===== src/rtl/axi_timer.sv =====
// axi_timer: AXI4-Lite memory-mapped 64-bit machine timer.
// Register map, decoded from addr[3:2] only:
//   0 = mtime_lo, 1 = mtime_hi (shadow captured when mtime_lo is read),
//   2 = mtimecmp_lo, 3 = mtimecmp_hi.
// Optional feature macro: AXI_TIMER_CMP_EN. When defined, the mtimecmp
// registers and the timer_irq compare logic are built. When undefined, the
// mtimecmp offsets read as 0, writes to them are acknowledged and dropped,
// and timer_irq is tied low.
module axi_timer #(
    parameter int unsigned PRESCALE = 1
) (
    input  logic        clk,
    input  logic        rst,
    input  logic [31:0] araddr,
    input  logic        arvalid,
    output logic        arready,
    output logic [31:0] rdata,
    output logic        rvalid,
    input  logic        rready,
    input  logic [31:0] awaddr,
    input  logic        awvalid,
    output logic        awready,
    input  logic [31:0] wdata,
    input  logic [3:0]  wstrb,
    input  logic        wvalid,
    output logic        wready,
    output logic [1:0]  bresp,
    output logic        bvalid,
    input  logic        bready,
    output logic        timer_irq
);

    localparam logic [15:0] PRESCALE_LAST = 16'(PRESCALE - 1);

    typedef enum logic {R_IDLE, R_DATA} r_state_t;
    typedef enum logic [1:0] {W_IDLE, W_GOT_AW, W_GOT_W, W_RESP} w_state_t;

    r_state_t    r_state, r_next;
    w_state_t    w_state, w_next;
    logic [15:0] presc_cnt;
    logic [63:0] mtime;
    logic [31:0] shadow;
    logic [31:0] rdata_q;
    logic [31:0] rd_val;
    logic [1:0]  aw_sel_q;
    logic [31:0] wdata_q;
    logic [3:0]  wstrb_q;
    logic        do_write;
    logic [1:0]  wr_sel;
    logic [31:0] wr_data;
    logic [3:0]  wr_strb;
    logic        ar_hs, aw_hs, w_hs;
    logic        unused_addr_bits;

    // Replace only the byte lanes whose strobe bit is set.
    function automatic logic [31:0] apply_strb(input logic [31:0] old_val,
                                               input logic [31:0] new_val,
                                               input logic [3:0]  strb);
        logic [31:0] res;
        res = old_val;
        for (int i = 0; i < 4; i++) begin
            if (strb[i]) res[i*8 +: 8] = new_val[i*8 +: 8];
        end
        return res;
    endfunction

    assign arready = (r_state == R_IDLE);
    assign rvalid  = (r_state == R_DATA);
    assign rdata   = rdata_q;
    assign awready = (w_state == W_IDLE) || (w_state == W_GOT_W);
    assign wready  = (w_state == W_IDLE) || (w_state == W_GOT_AW);
    assign bvalid  = (w_state == W_RESP);
    assign bresp   = 2'b00;

    assign ar_hs = arvalid && arready;
    assign aw_hs = awvalid && awready;
    assign w_hs  = wvalid && wready;

    assign unused_addr_bits = ^{araddr[31:4], araddr[1:0], awaddr[31:4], awaddr[1:0]};

`ifdef AXI_TIMER_CMP_EN
    logic [63:0] mtimecmp;
    logic        irq_q;

    // Compare register write path; reset leaves the interrupt disarmed.
    always_ff @(posedge clk) begin
        if (rst) begin
            mtimecmp <= 64'hFFFF_FFFF_FFFF_FFFF;
        end else if (do_write && wr_sel == 2'd2) begin
            mtimecmp[31:0] <= apply_strb(mtimecmp[31:0], wr_data, wr_strb);
        end else if (do_write && wr_sel == 2'd3) begin
            mtimecmp[63:32] <= apply_strb(mtimecmp[63:32], wr_data, wr_strb);
        end
    end

    // Registered level interrupt, one cycle behind the compared values.
    always_ff @(posedge clk) begin
        if (rst) irq_q <= 1'b0;
        else     irq_q <= (mtime >= mtimecmp);
    end

    assign timer_irq = irq_q;
`else
    assign timer_irq = 1'b0;
`endif

    // Read register select for the address currently on the AR channel.
    always_comb begin
        rd_val = 32'h0;
        case (araddr[3:2])
            2'd0: rd_val = mtime[31:0];
            2'd1: rd_val = shadow;
`ifdef AXI_TIMER_CMP_EN
            2'd2: rd_val = mtimecmp[31:0];
            2'd3: rd_val = mtimecmp[63:32];
`endif
            default: rd_val = 32'h0;
        endcase
    end

    // Read state register.
    always_ff @(posedge clk) begin
        if (rst) r_state <= R_IDLE;
        else     r_state <= r_next;
    end

    // Read next-state: accept one address, hold data until it is taken.
    always_comb begin
        r_next = r_state;
        case (r_state)
            R_IDLE:  if (ar_hs) r_next = R_DATA;
            R_DATA:  if (rready) r_next = R_IDLE;
            default: r_next = R_IDLE;
        endcase
    end

    // Capture read data and, on an mtime_lo read, the matching upper half.
    always_ff @(posedge clk) begin
        if (rst) begin
            rdata_q <= 32'h0;
            shadow  <= 32'h0;
        end else if (ar_hs) begin
            rdata_q <= rd_val;
            if (araddr[3:2] == 2'd0) shadow <= mtime[63:32];
        end
    end

    // Write state register.
    always_ff @(posedge clk) begin
        if (rst) w_state <= W_IDLE;
        else     w_state <= w_next;
    end

    // Write next-state and the write strobe; a half already latched is taken
    // from its holding register, the other half straight from the bus.
    always_comb begin
        w_next   = w_state;
        do_write = 1'b0;
        wr_sel   = awaddr[3:2];
        wr_data  = wdata;
        wr_strb  = wstrb;
        case (w_state)
            W_IDLE: begin
                if (aw_hs && w_hs) begin
                    do_write = 1'b1;
                    w_next   = W_RESP;
                end else if (aw_hs) begin
                    w_next = W_GOT_AW;
                end else if (w_hs) begin
                    w_next = W_GOT_W;
                end
            end
            W_GOT_AW: begin
                wr_sel = aw_sel_q;
                if (w_hs) begin
                    do_write = 1'b1;
                    w_next   = W_RESP;
                end
            end
            W_GOT_W: begin
                wr_data = wdata_q;
                wr_strb = wstrb_q;
                if (aw_hs) begin
                    do_write = 1'b1;
                    w_next   = W_RESP;
                end
            end
            W_RESP:  if (bready) w_next = W_IDLE;
            default: w_next = W_IDLE;
        endcase
    end

    // Hold whichever write half arrives first.
    always_ff @(posedge clk) begin
        if (rst) begin
            aw_sel_q <= 2'd0;
            wdata_q  <= 32'h0;
            wstrb_q  <= 4'h0;
        end else begin
            if (aw_hs) aw_sel_q <= awaddr[3:2];
            if (w_hs) begin
                wdata_q <= wdata;
                wstrb_q <= wstrb;
            end
        end
    end

    // mtime and prescaler; a bus write beats the increment and restarts the prescaler.
    always_ff @(posedge clk) begin
        if (rst) begin
            mtime     <= 64'h0;
            presc_cnt <= 16'h0;
        end else if (do_write && wr_sel == 2'd0) begin
            mtime[31:0] <= apply_strb(mtime[31:0], wr_data, wr_strb);
            presc_cnt   <= 16'h0;
        end else if (do_write && wr_sel == 2'd1) begin
            mtime[63:32] <= apply_strb(mtime[63:32], wr_data, wr_strb);
            presc_cnt    <= 16'h0;
        end else if (presc_cnt == PRESCALE_LAST) begin
            mtime     <= mtime + 64'd1;
            presc_cnt <= 16'h0;
        end else begin
            presc_cnt <= presc_cnt + 16'd1;
        end
    end

endmodule


===== config.mk =====
export PLATFORM = ihp-sg13g2
export DESIGN_NAME = axi_timer
export DESIGN_NICKNAME = d
export VERILOG_FILES = /design/src/rtl/axi_timer.sv
export SDC_FILE = /design/constraint.sdc
export NUM_CORES = 1
export LEC_CHECK = 0
export BUFFER_PORTS_ARGS = -buffer_cell sg13g2_buf_2
export CAP_MARGIN = 20
export CORE_UTILIZATION = 59
export DETAILED_ROUTE_END_ITERATION = 7
export HOLD_SLACK_MARGIN = 0.08
export PLACE_DENSITY = 0.85
export SYNTH_ARGS = -nofsm -noshare
export SYNTH_HDL_FRONTEND = slang
export SYNTH_SLANG_ARGS = --single-unit

===== constraint.sdc =====
create_clock -name clk -period 1.7 [get_ports clk]
set_input_delay 0.17 -clock clk [delete_from_list [all_inputs] [get_ports clk]]
set_output_delay 0.17 -clock clk [all_outputs]
set_load 0.02 [all_outputs]

; Yosys cells after proc, flatten, opt, wreduce, memory -nomap -nowiden
; Index checks and enable logic that the tools add are counted.
[classes]
add_sub_neg = 2
eq_ne = 18
n_mux = 26
n_bitwise = 2
n_reduce_logical = 25
[ops]
columns = cell, n
row1 = $mux 32, 4
row2 = $add 64x1->64 const B, 1
row3 = $mux 64, 1
row4 = $pmux 32 s2, 1
row5 = $mux 8, 4
row6 = $reduce_and 3->1, 8
row7 = $ne 2x2->1 const B, 11
row8 = $add 16x1->16 const B, 1
row9 = $logic_not 16->1, 1
row10 = $mux 2, 7
row11 = $pmux 2 s4, 1
row12 = $eq 2x1->1 const B, 3
row13 = $logic_and 1x1->1, 6
row14 = $logic_not 2->1, 3
row15 = $mux 1, 5
row16 = $eq 2x2->1 const B, 2
row17 = $mux 4, 1
row18 = $ne 4x3->1 const B, 1
row19 = $reduce_and 4->1, 1
row20 = $reduce_bool 2->1, 2
row21 = $reduce_or 4->1, 1
row22 = $pmux 1 s3, 1
row23 = $logic_or 1x1->1, 2
row24 = $ne 2x1->1 const B, 1
row25 = other kinds (3), 4
[word_totals]
ff_bits = 185
in_bits = 107
out_inout_bits = 40
wordCells = 89

; Logic depth before layout (Yosys ltp)
; Gate-level depths: netlist (run 1).
[depth]
depth_word = 9
mapped_depth = 12
mapped_depth_nobuf = 6

; Worst setup path after synthesis (run 1)
; OpenSTA, ideal clock, no wires.
[synth_path]
kind = reg-to-reg
start = register mtime[1]
end = register mtime[47]
setup_time_ps = 124
t_arrival_ps = 1339
t_required_ps = 1576
setup_slack_ps = 237
path_stages_with_launch = 10
path_buffers = 3
period_less_slack_ps = 1463
cell_sequence = dfrbpq_1 > buf_8 > nand4_1 > buf_4 > or4_1 > buf_4 > nor4_2 > nand4_1 > a21o_1 > a21oi_2
[synth_between]
elab_chain_len = 3
[synth_rtl]
columns = element, line_no
row1 = start: declaration, 41  ; logic [63:0] mtime;
row2 = start signal: assignment, 214  ; mtime[31:0] <= apply_strb(mtime[31:0], wr_data, wr_strb);
row3 = start signal: assignment, 220  ; mtime <= mtime + 64'd1;
row4 = $add 64x1->64, 220
row5 = $mux 64, 219  ; end else if (presc_cnt == PRESCALE_LAST) begin
row6 = $mux 32, 216  ; end else if (do_write && wr_sel == 2'd1) begin
; No other way between the ends. The select of a mux whose other input is x is not followed.
; A chain may end at the register's enable or synchronous reset.

; Worst setup path after layout (run 1)
[layout_path]
start = register mtime[3]
end = register mtime[60]
; The elaborated chain is that of the path after synthesis.

==> results.tsv, run 1 <==
metric	value	unit
cts_max_level	5	
dr.pass1.iters	5	
seq_area	0.00906	sq mm
clock_latency	380	ps
grt_start_max_net_pins	17	
finalHoldViolCount	0	
ant_nets	0	
layout_setup_ws	66.9	ps
vias_per_cell	6.23	
p_int	0.00925	W
antenna_cells	0	
yosys_warnings	1	
synth_cell_types	38	
wl_metal4	2.97	mm
power_density	455	mW/mm^2
rows	48	
fin_total_pwr	0.0113	W
cts_buffers	49	
cts_tree	done	
dp_slack	13.2	ps
cpPeakStageDelay	220	ps
cp_data_required_time	1950	ps
worstMarginPinSlew	469	ps
clk_pin_slew	30	ps
critPathArrivalTime	1880	ps
hpwl	34.6	mm
synthTopCellsByArea	dfrbpq_1 45%, nand2_1 8.4%, a21oi_1 5.2%	
start_util	0.601	
critical_path_class	flip-flop to flip-flop	
p_comb_frac	0.084	
metal3RoutedLength	20.8	mm
netlist_area	0.0201	sq mm
p_clk_frac	0.371	
drv_fanout	1	
synthCells	1330	
ys_seq_area_frac	0.452	
cts-root-buf	buf_8	
antenna_found_initial	0	
wl_per_cell	26.1	um
crit_path_top_delay_cell	dfrbpq_1	
grt_overflow	0	
ys.flop_type	dfrbpq_1	
multi_input_area	0.00952	sq mm
grt_pass1_vias	10700	
metal2_length	22.0	mm
clk_path_buf_depth	3	
io_pins	147	
p_seq_frac	0.545	
report.final.slew_viol_count	0	
cp_max_fo	8	
maxCapViolCount	0	
hold_class	input port to flip-flop	
post-route-min-period	1630	ps
tap_cells	0	
yosys.area.top_type	dfrbpq_1	
grt_pass1_wl	70.9	mm
port_buffers	83	
final_nets	1859	
synth_top_area_share	0.452	
p_leak	693	nW
clock_skew	9.34	ps
worstSetupEndpointType	flip-flop	
drive_above_1_share	0.115	
critPathMostFrequentCell	nand4_1	
die_y	219	um
outcome	complete, but fails checks	
dieArea	0.0481	sq mm
max-slew-margin-rel	0.813	
setup_violations	0	
power_switching	0.00203	W
path_cells	nand4_1 > buf_4 > or4_1 > buf_4 > nor3_2 > buf_8 > nand4_1 > or4_1 > nand4_1	
rsz0062_at_grt	true	
vdd_drop_max	14200	uV
timing.fmax	0.612	GHz
avgSynthCellArea	15.1	sq um
cp_top_family	simple AND/OR/NAND/NOR gates	
fill_cells	1458	
crit_buf_inv	3	
post-route-period-util	0.961	
drc	0	
critPathLaunchType	flip-flop	
gp_congestion	0.537	
routed-via-count	10900	
totalWireLength	45.8	mm
grt_use_total	0.125	
ys_ff_latch	185	
violations	max-fanout violations	
cts_sinks	185	
die_x	219	um
tns	0	ps
first_iter_violations	785	
power_switching_share	0.180	
area_growth	23.7	%
core_area	0.0334	sq mm
-- final timing paths --
| path | depth (start not counted) | slack (ps) | start | endpoint |
|---|---|---|---|---|
| worst min register to register | 2 | 300 | shadow[2] | shadow[2] |
| worst min-delay path | 5 | 110 | awaddr[2] | aw_sel_q[0] |
| worst max register to register | 9 | 70 | mtime[3] | mtime[60] |
| worst max-delay path | 9 | 70 | mtime[3] | mtime[60] |
-- per-layer routing --
layer / part of all wire / global-route usage
Metal5: 0.0018 / 0
Metal4: 0.065 / 0.00659
Metal3: 0.45 / 0.200
Metal2: 0.48 / 0.304
-- worst register-to-register path, stage by stage, from the launching register on --
cell,delay (ps)
dfrbpq_1,220
nand4_1,150
buf_4,130
or4_1,210
buf_4,110
nor3_2,170
buf_8,120
nand4_1,160
or4_1,200
nand4_1,50
-- power by group through the flow --
stage,sequential [W],clock (W),combinational (W)
final,0.00615,0.00419,0.000947
after global routing,0.00616,0.00438,0.00103
after CTS,0.00615,0.00420,0.000900
after detailed placement,0.00620,0,0.000835
after global placement,0.00620,0,0.000807
after floorplan,0.00617,0,0.000588
-- metrics by stage --
stage          hold WS (ps)   util  area, sq um  cells
3_5_place_dp            291  0.672        22400   1648
4_1_cts                85.6  0.740        24700   1746
5_1_grt                99.6  0.744        24800   1757
2_1_floorplan           275      -        21400   1516
6_report                109  0.744        24800   1757
3_3_place_gp            284  0.672        22400   1648
-- flip-flops by register name (all words and copies together) (netlist names) --
signal     flops
mtime         64
rdata         32
shadow        32
wdata_q       32
presc_cnt     16
wstrb_q        4
aw_sel_q       2
w_state        2
rvalid         1
-- layout by cell type, fill, tap and decap left out, types with 39 or more instances in the layout --
master and count:
a22oi_1 48, mux2_1 50, buf_8 41, inv_1 41
dfrbpq_1 185, dlygate4sd3_1 42, nor2_1 94, a21oi_1 116
tiehi 185, and2_1 39, nand2_1 230, buf_2 114
o21ai_1 94, buf_1 155
-- final cells by class --
cell class | count | share of cell area
clock buffer | 49 | 0.0606
clock inverter | 7 | 0.00154
inverter | 34 | 0.00746
multi-input combinational | 968 | 0.384
sequential | 185 | 0.365
tie | 188 | 0.0550
timing repair buffer | 326 | 0.126
-- Yosys cell counts, types with 2 or more instances --
| library cell | count |
|---|---|
| nor2b_1 | 14 |
| and3_1 | 7 |
| and4_1 | 21 |
| and2_1 | 39 |
| or2_1 | 11 |
| o21ai_1 | 94 |
| buf_1 | 84 |
| or3_1 | 6 |
| a22oi_1 | 48 |
| nand4_1 | 31 |
| dfrbpq_1 | 185 |
| xnor2_1 | 4 |
| a21oi_1 | 116 |
| or4_1 | 6 |
| nor4_2 | 4 |
| buf_2 | 36 |
| xor2_1 | 11 |
| buf_4 | 12 |
| buf_8 | 9 |
| nor3_2 | 2 |
| nand3_1 | 29 |
| nand3b_1 | 6 |
| nor3_1 | 40 |
| a21o_1 | 20 |
| nand2b_1 | 17 |
| nor2_1 | 94 |
| nand2_1 | 231 |
| nor4_1 | 29 |
| inv_1 | 34 |
| a21oi_2 | 4 |
| a221oi_1 | 27 |
| nor2_2 | 3 |
| mux2_1 | 51 |
-- cell families (layout without fill, tap and decap cells) --
logic type                after synthesis  count (layout)  synth area share
and+or+nand+nor                       593             593             0.259
AOI/OAI and AO/OA                     309             309             0.156
DFF                                   185             185             0.452
buffers and inverters                 175             416            0.0752
muxes                                  51              51            0.0461
xor gates and xnor gates               15              15            0.0109
other                                   2             188          0.000724
-- timing repair --
action / 4_1_cts / 5_1_grt
endpoints found under the hold margin: 44 / 0
hold buffers: 42 / 0
gates resized for setup: 1 / 10
endpoints found under the setup margin: 1 / 53
pin swaps: 0 / 6
setup buffers: 0 / 12
Note: power is estimated with default switching activity, not from simulation.
==> run 2, diff against run 1 <==
- ABC_AREA: unset -> 1
- CORE_UTILIZATION: 59 -> 58
- HOLD_SLACK_MARGIN: 0.08 -> unset
==> run 2 against run 1 <==
Against the previous run: the flow finishes with violations (max-fanout violations, negative setup slack); total power rose by 5.1%; sequential share of layout area rose by 0.55 points; clock skew fell by 2.4 ps; die area fell by 7.4%; global-route usage rose by 0.60 points; non-clock buffer count rose by 97; wire length rose by 2.7%; sequential cell count did not move.
==> results.tsv, run 2 <==
metric	value	unit	change
die_x	211	um	-3.8%
cts_max_level	5		unchanged
grt_pass1_wl	68.9	mm	-2.9%
post-route-period-util	1.55		+0.587
ys_seq_area_frac	0.504		+0.0519
power_switching_share	0.199		+0.0184
ant_nets	0		unchanged
p_leak	576	nW	-17%
critPathMostFrequentCell	nor3_2		
r2r-start	mtime[1]		
placedCellCount	1674		+1.6%
port_buffers	83		unchanged
cts_tree	done		
synthCells	1244		-6.5%
cpPeakStageDelay	190	ps	-30 ps
rows	46		-4.2%
fill_cells	1103		-24%
synthTopCellsByArea	dfrbpq_1 50%, a21oi_1 12%, o21ai_1 6.5%		
largest_reg_flops	64		unchanged
vdd_drop_max	8760	uV	-38%
clock_latency	370	ps	about the same
power_switching	0.00236	W	+16%
tns	-31990	ps	-31990 ps
area_growth	36.0	%	
critPathLaunchType	flip-flop		
crit_path_top_delay_cell	dfrbpq_2		
cts_sinks	185		unchanged
fin_cells	1826		+3.9%
top_register	mtime		
cp_data_required_time	1940	ps	about the same
p_clk_frac	0.358		-0.013
wl_per_cell	25.8	um	-1.2%
grt_use_total	0.131		+0.00597
yosys.area.top_type	dfrbpq_1		
die_y	211	um	-3.8%
path_cells	nand2_2 > nor3_2 > nand4_1 > nor3_2 > nand4_1 > nor3_2 > nand4_1 > buf_2 > nor2_2 > buf_1 > nand2_2 > nor2b_2 > nand2_2 > inv_2 > nand3_1 > nor3_2 > nand2_1 > xnor2_1 > o21ai_1 > a21oi_1		
worstSetupEndpointType	flip-flop		
rsz0062_at_grt	true		
clk_pin_slew	30	ps	about the same
p_seq_frac	0.537		-0.008
cp_max_fo	3		-5
final_nets	1926		+3.6%
netlist_area	0.0180	sq mm	-10%
antenna_cells	0		unchanged
setup_violations	48		+48
synth_common_cells	231 x a21oi_1, 185 x dfrbpq_1, 149 x nand2_1, 146 x inv_1, 128 x o21ai_1		
core_area	0.0305	sq mm	-8.4%
avgSynthCellArea	14.5	sq um	-4.1%
clock_skew	6.91	ps	-2.43 ps
drc	0		unchanged
finalHoldViolCount	0		unchanged
design_area	0.0245	sq mm	-1.4%
totalWireLength	47.1	mm	+2.7%
hold_class	input port to flip-flop		
final_cell_mix	250 x buf_1, 224 x a21oi_1, 185 x tiehi		
post-route-min-period	2630	ps	+998 ps
placed_area	0.0214	sq mm	-4.7%
hpwl	31.0	mm	-10%
min_from	wdata[17]		
worstMarginPinSlew	300	ps	-169 ps
max-slew-margin-rel	0.880		+0.0673
antenna_found_initial	0		unchanged
first_iter_violations	947		+21%
grt_pass1_vias	10700		+0.14%
maxCapViolCount	0		unchanged
layout_setup_ws	-932	ps	-998 ps
seq_area	0.00907	sq mm	+0.10%
ys.flop_type	dfrbpq_1		
cts-root-buf	buf_8		
cts_buffers	49		unchanged
report.final.slew_viol_count	0		unchanged
whs	50.2	ps	-59.1 ps
gp_congestion	0.517		-3.7%
grt_start_max_net_pins	17		unchanged
grt_overflow	0		unchanged
outcome	complete, but fails checks		
layout_commonest_cell	buf_1		
dr.pass1.iters	5		unchanged
critical_path_class	flip-flop to flip-flop		
clk_path_buf_depth	3		unchanged
ys_ff_latch	185		unchanged
yosys_warnings	1		unchanged
fin_total_pwr	0.0119	W	+5.1%
yosysMostFrequentCell	a21oi_1		
critPathArrivalTime	2870	ps	+990 ps
routed-via-count	11100		+1.3%
drive_above_1_share	0.156		+0.0406
drv_fanout	1		unchanged
start_util	0.589		-0.0124
p_comb_frac	0.106		+0.022
tap_cells	0		unchanged
synth_top_area_share	0.504		+0.0519
crit_start	mtime[1]		
synth_cell_types	30		-21%
violations	max-fanout violations, negative setup slack		
multi_input_area	0.00775	sq mm	-19%
dieArea	0.0446	sq mm	-7.4%
io_pins	147		unchanged
vias_per_cell	6.07		-2.6%
p_int	0.00951	W	+2.7%
timing.fmax	0.380	GHz	-38%
power_density	485	mW/mm^2	+6.6%
## run 2: cell types whose count changed in the layout (fill, tap and decap cells not counted), moves of 18 or more
| cell | before | now |
|---|---|---|
| a21oi_1 | 116 | 224 |
| a22oi_1 | 48 | 26 |
| and2_1 | 39 | 2 |
| and4_1 | 21 | 0 |
| buf_1 | 155 | 250 |
| inv_1 | 41 | 135 |
| inv_2 | 0 | 18 |
| mux2_1 | 50 | 0 |
| nand2_1 | 230 | 122 |
| nand2_2 | 2 | 29 |
| nand4_1 | 31 | 9 |
| nor4_1 | 26 | 4 |
| o21ai_1 | 94 | 128 |
## run 2: kinds of logic (layout without fill, tap and decap cells)
logic type | after synthesis | in the layout | synth area share
other | 2 | 188 | 0.000807
xor gates and xnor gates | 26 | 26 | 0.0210
AOI/OAI and AO/OA | 420 | 420 | 0.224
DFF | 185 | 185 | 0.504
buffers and inverters | 233 | 629 | 0.0802
and+or+nand+nor | 378 | 378 | 0.170
## run 2: worst max-delay path, delay by kind of cell (launching register included)
family          cells  cell delay (ps)
buf+inv             3              280
xor+xnor            1              110
compound gates      2              240
flops               1              190
simple gates       14             1690
## run 2: per-stage QoR
stage | util | setup slack [ps]
after floorplan | - | -703
after global placement | 0.700 | -496
after detailed placement | 0.700 | -644
after CTS | 0.788 | -645
after global routing | 0.801 | -1070
final | 0.801 | -932
## run 2: final timing paths
kind / endpoint / slack [ps] / cells past startpoint
worst min register to register: shadow[25] / 290 / 2
worst max register to register: mtime[46] / -930 / 20
worst min-delay path: wdata_q[17] / 50 / 3
worst max-delay path: mtime[46] / -930 / 20
## run 2: timing repair
item | in CTS | in global routing
gates resized for setup | 32 | 90
hold endpoints to repair | 38 | 1
pin swaps | 27 | 48
setup buffers | 70 | 37
setup endpoints to repair | 47 | 68
hold buffers | 39 | 1
## run 2: layout make-up
type                    instances  share of cell area
repair buffers                423               0.158
tie cells                     188              0.0558
flip-flops and latches        185               0.371
clock buffers                  51              0.0621
multi-input cells             824               0.317
inverters                     148              0.0350
clock inverters                 7             0.00156
## run 2: power by group through the flow
stage	clock [W]	combinational [W]	sequential, W
floorplan	0	0.000659	0.00640
global placement	0	0.00102	0.00640
CTS	0.00421	0.00114	0.00636
finish	0.00425	0.00125	0.00637
detailed placement	0	0.00106	0.00641
global route	0.00442	0.00137	0.00638
## run 2: metal layers
metal	share of wire	up-vias	routed length [um]	GRT usage
Metal1	-	5299	-	-
Metal2	0.47	4989	22200	0.325
Metal3	0.42	762	19600	0.204
Metal4	0.10	29	4920	0.00745
Metal5	0.0073	-	345	0
==> run 3, diff against run 2 <==
- ABC_AREA: 1 -> unset
- CORE_UTILIZATION: 58 -> 45
- PLACE_DENSITY: 0.85 -> 0.68
==> run 3 against run 2 <==
Against the previous run: the flow finishes with violations (max-fanout violations); clock power hardly changed; register-to-register slack gained 990 ps; clock-buffer cell count is 2 lower; cell count fell by 4.2%; first-iteration DRC count shrank 37%; sequential power down 3.5%; total power shrank 4.8%; hold slack about the same; critical path type unchanged.
==> results.tsv, run 3 (synthesis gave the netlist of run 1 again) <==
metric	value	unit	change
whs	49.8	ps	-0.423 ps
clock_latency	380	ps	about the same
post-route-min-period	1640	ps	-994 ps
tap_cells	0		unchanged
first_iter_violations	595		-37%
report.final.slew_viol_count	0		unchanged
io_pins	147		unchanged
critPathArrivalTime	1900	ps	-970 ps
worstMarginPinSlew	441	ps	+141 ps
grt_use_total	0.0961		-0.0345
seq_area	0.00906	sq mm	about the same
wl_per_cell	25.2	um	-2.4%
dr.pass1.iters	5		unchanged
largest_reg_flops	64		unchanged
post-route-period-util	0.963		-0.585
drive_above_1_share	0.114		-0.0412
cts_max_level	5		unchanged
cts-root-buf	buf_8		
layout_commonest_cell	nand2_1		
dieArea	0.0606	sq mm	+36%
layout_setup_ws	62.6	ps	+994 ps
cpPeakStageDelay	260	ps	+70 ps
maxCapViolCount	0		unchanged
cp_max_fo	8		+5
crit_buf_inv	2		-1
worstSetupEndpointType	flip-flop		
vias_per_cell	5.91		-2.6%
core_area	0.0438	sq mm	+43%
hpwl	34.7	mm	+12%
metal2_length	20.5	mm	-7.5%
final_nets	1852		-3.8%
metal3RoutedLength	21.8	mm	+11%
totalWireLength	44.0	mm	-6.5%
critical_path_class	flip-flop to flip-flop		
die_y	246	um	+17%
clk_pin_slew	30	ps	about the same
path_cells	nand2b_2 > or3_2 > buf_1 > nand3b_1 > buf_2 > or4_1 > a221oi_1 > a21o_1		
cts_sinks	185		unchanged
drv_fanout	1		unchanged
timing.fmax	0.611	GHz	+61%
multi_input_area	0.00955	sq mm	+23%
grt_start_max_net_pins	17		unchanged
violations	max-fanout violations		
gp_congestion	0.532		+3.0%
cp_data_required_time	1960	ps	+20 ps
outcome	complete, but fails checks		
ff2ff_path_depth	8		-60%
antenna_cells	0		unchanged
wl_metal4	1.63	mm	-67%
antenna_found_initial	0		unchanged
area_growth	23.5	%	
final_core_util	0.565		-0.236
grt_pass1_vias	10500		-2.0%
reg2reg_setup_slack	60	ps	+990 ps
rows	55		+20%
grt_overflow	0		unchanged
clock_skew	8.64	ps	+1.73 ps
p_leak	1320	nW	+130%
worstSetupPathDepth	8		-60%
hold_class	input port to flip-flop		
dp_slack	48.9	ps	+693 ps
drc	0		unchanged
cp_top_family	simple AND/OR/NAND/NOR gates		
start_util	0.458		-0.131
ant_nets	0		unchanged
power_density	456	mW/mm^2	-6.0%
grt_pass1_wl	68.5	mm	-0.47%
holdPathStages	3		unchanged
fill_cells	2432		+120%
finalHoldViolCount	0		unchanged
top_register	mtime		
cts_buffers	49		unchanged
setup_violations	0		-100%
critPathLaunchType	flip-flop		
crit_path_top_delay_cell	dfrbpq_1		
cts_tree	done		
max-slew-margin-rel	0.824		-0.0561
port_buffers	83		unchanged
final_cell_mix	230 x nand2_1, 185 x dfrbpq_1, 185 x tiehi		
die_x	246	um	+17%
clk_path_buf_depth	3		unchanged
routed-via-count	10300		-6.7%
vdd_drop_max	8580	uV	-2.2%
[run 3: cell type report]
type,instances,share of cell area
clock buffers,49,0.0607
repair buffers,319,0.124
tie cells,188,0.0551
flip-flops and latches,185,0.366
multi-input cells,968,0.386
inverters,34,0.00747
clock inverters,7,0.00154
[run 3: routing by layer]
layer / share of wire / track usage / vias up
Metal5: 0.0017 / 0 / -
Metal4: 0.037 / 0.00251 / 8
Metal3: 0.50 / 0.169 / 254
Metal2: 0.47 / 0.218 / 4646
Metal1: - / - / 5433
[run 3: where the power goes]
group          total [W]  switching [W]  internal (W)
registers        0.00615      0.0000756       0.00607
logic           0.000924       0.000551      0.000373
clock network    0.00422        0.00141       0.00281
total             0.0113        0.00204       0.00925
[run 3: worst register-to-register path, stage by stage (launching register included)]
cell and delay, ps:
dfrbpq_1 260, nand2b_2 160, or3_2 140, buf_1 120, nand3b_1 210, buf_2 180
or4_1 200, a221oi_1 150, a21o_1 110
[run 3: what timing repair did]
item	4_1_cts	5_1_grt
setup buffers	0	7
endpoints found under the hold margin	39	0
endpoints found under the setup margin	0	59
hold buffers	39	0
gates resized for setup	0	18
[run 3: worst paths after layout]
check / from / end
worst max-delay path: w_state[0] / mtime[19]
worst min-delay path: awvalid / w_state[0]
worst max register to register: w_state[0] / mtime[19]
worst min register to register: wstrb_q[2] / wstrb_q[2]
[run 3: stage by stage]
stage | instances | cell area (sq um) | total power [W] | TNS [ps]
4_1_cts | 1743 | 24600 | 0.0113 | 0
3_5_place_dp | 1648 | 22400 | 0.00705 | 0
5_1_grt | 1750 | 24800 | 0.0116 | -33.9
6_report | 1750 | 24800 | 0.0113 | 0
2_1_floorplan | 1516 | 21400 | 0.00676 | 0
3_3_place_gp | 1648 | 22400 | 0.00703 | 0
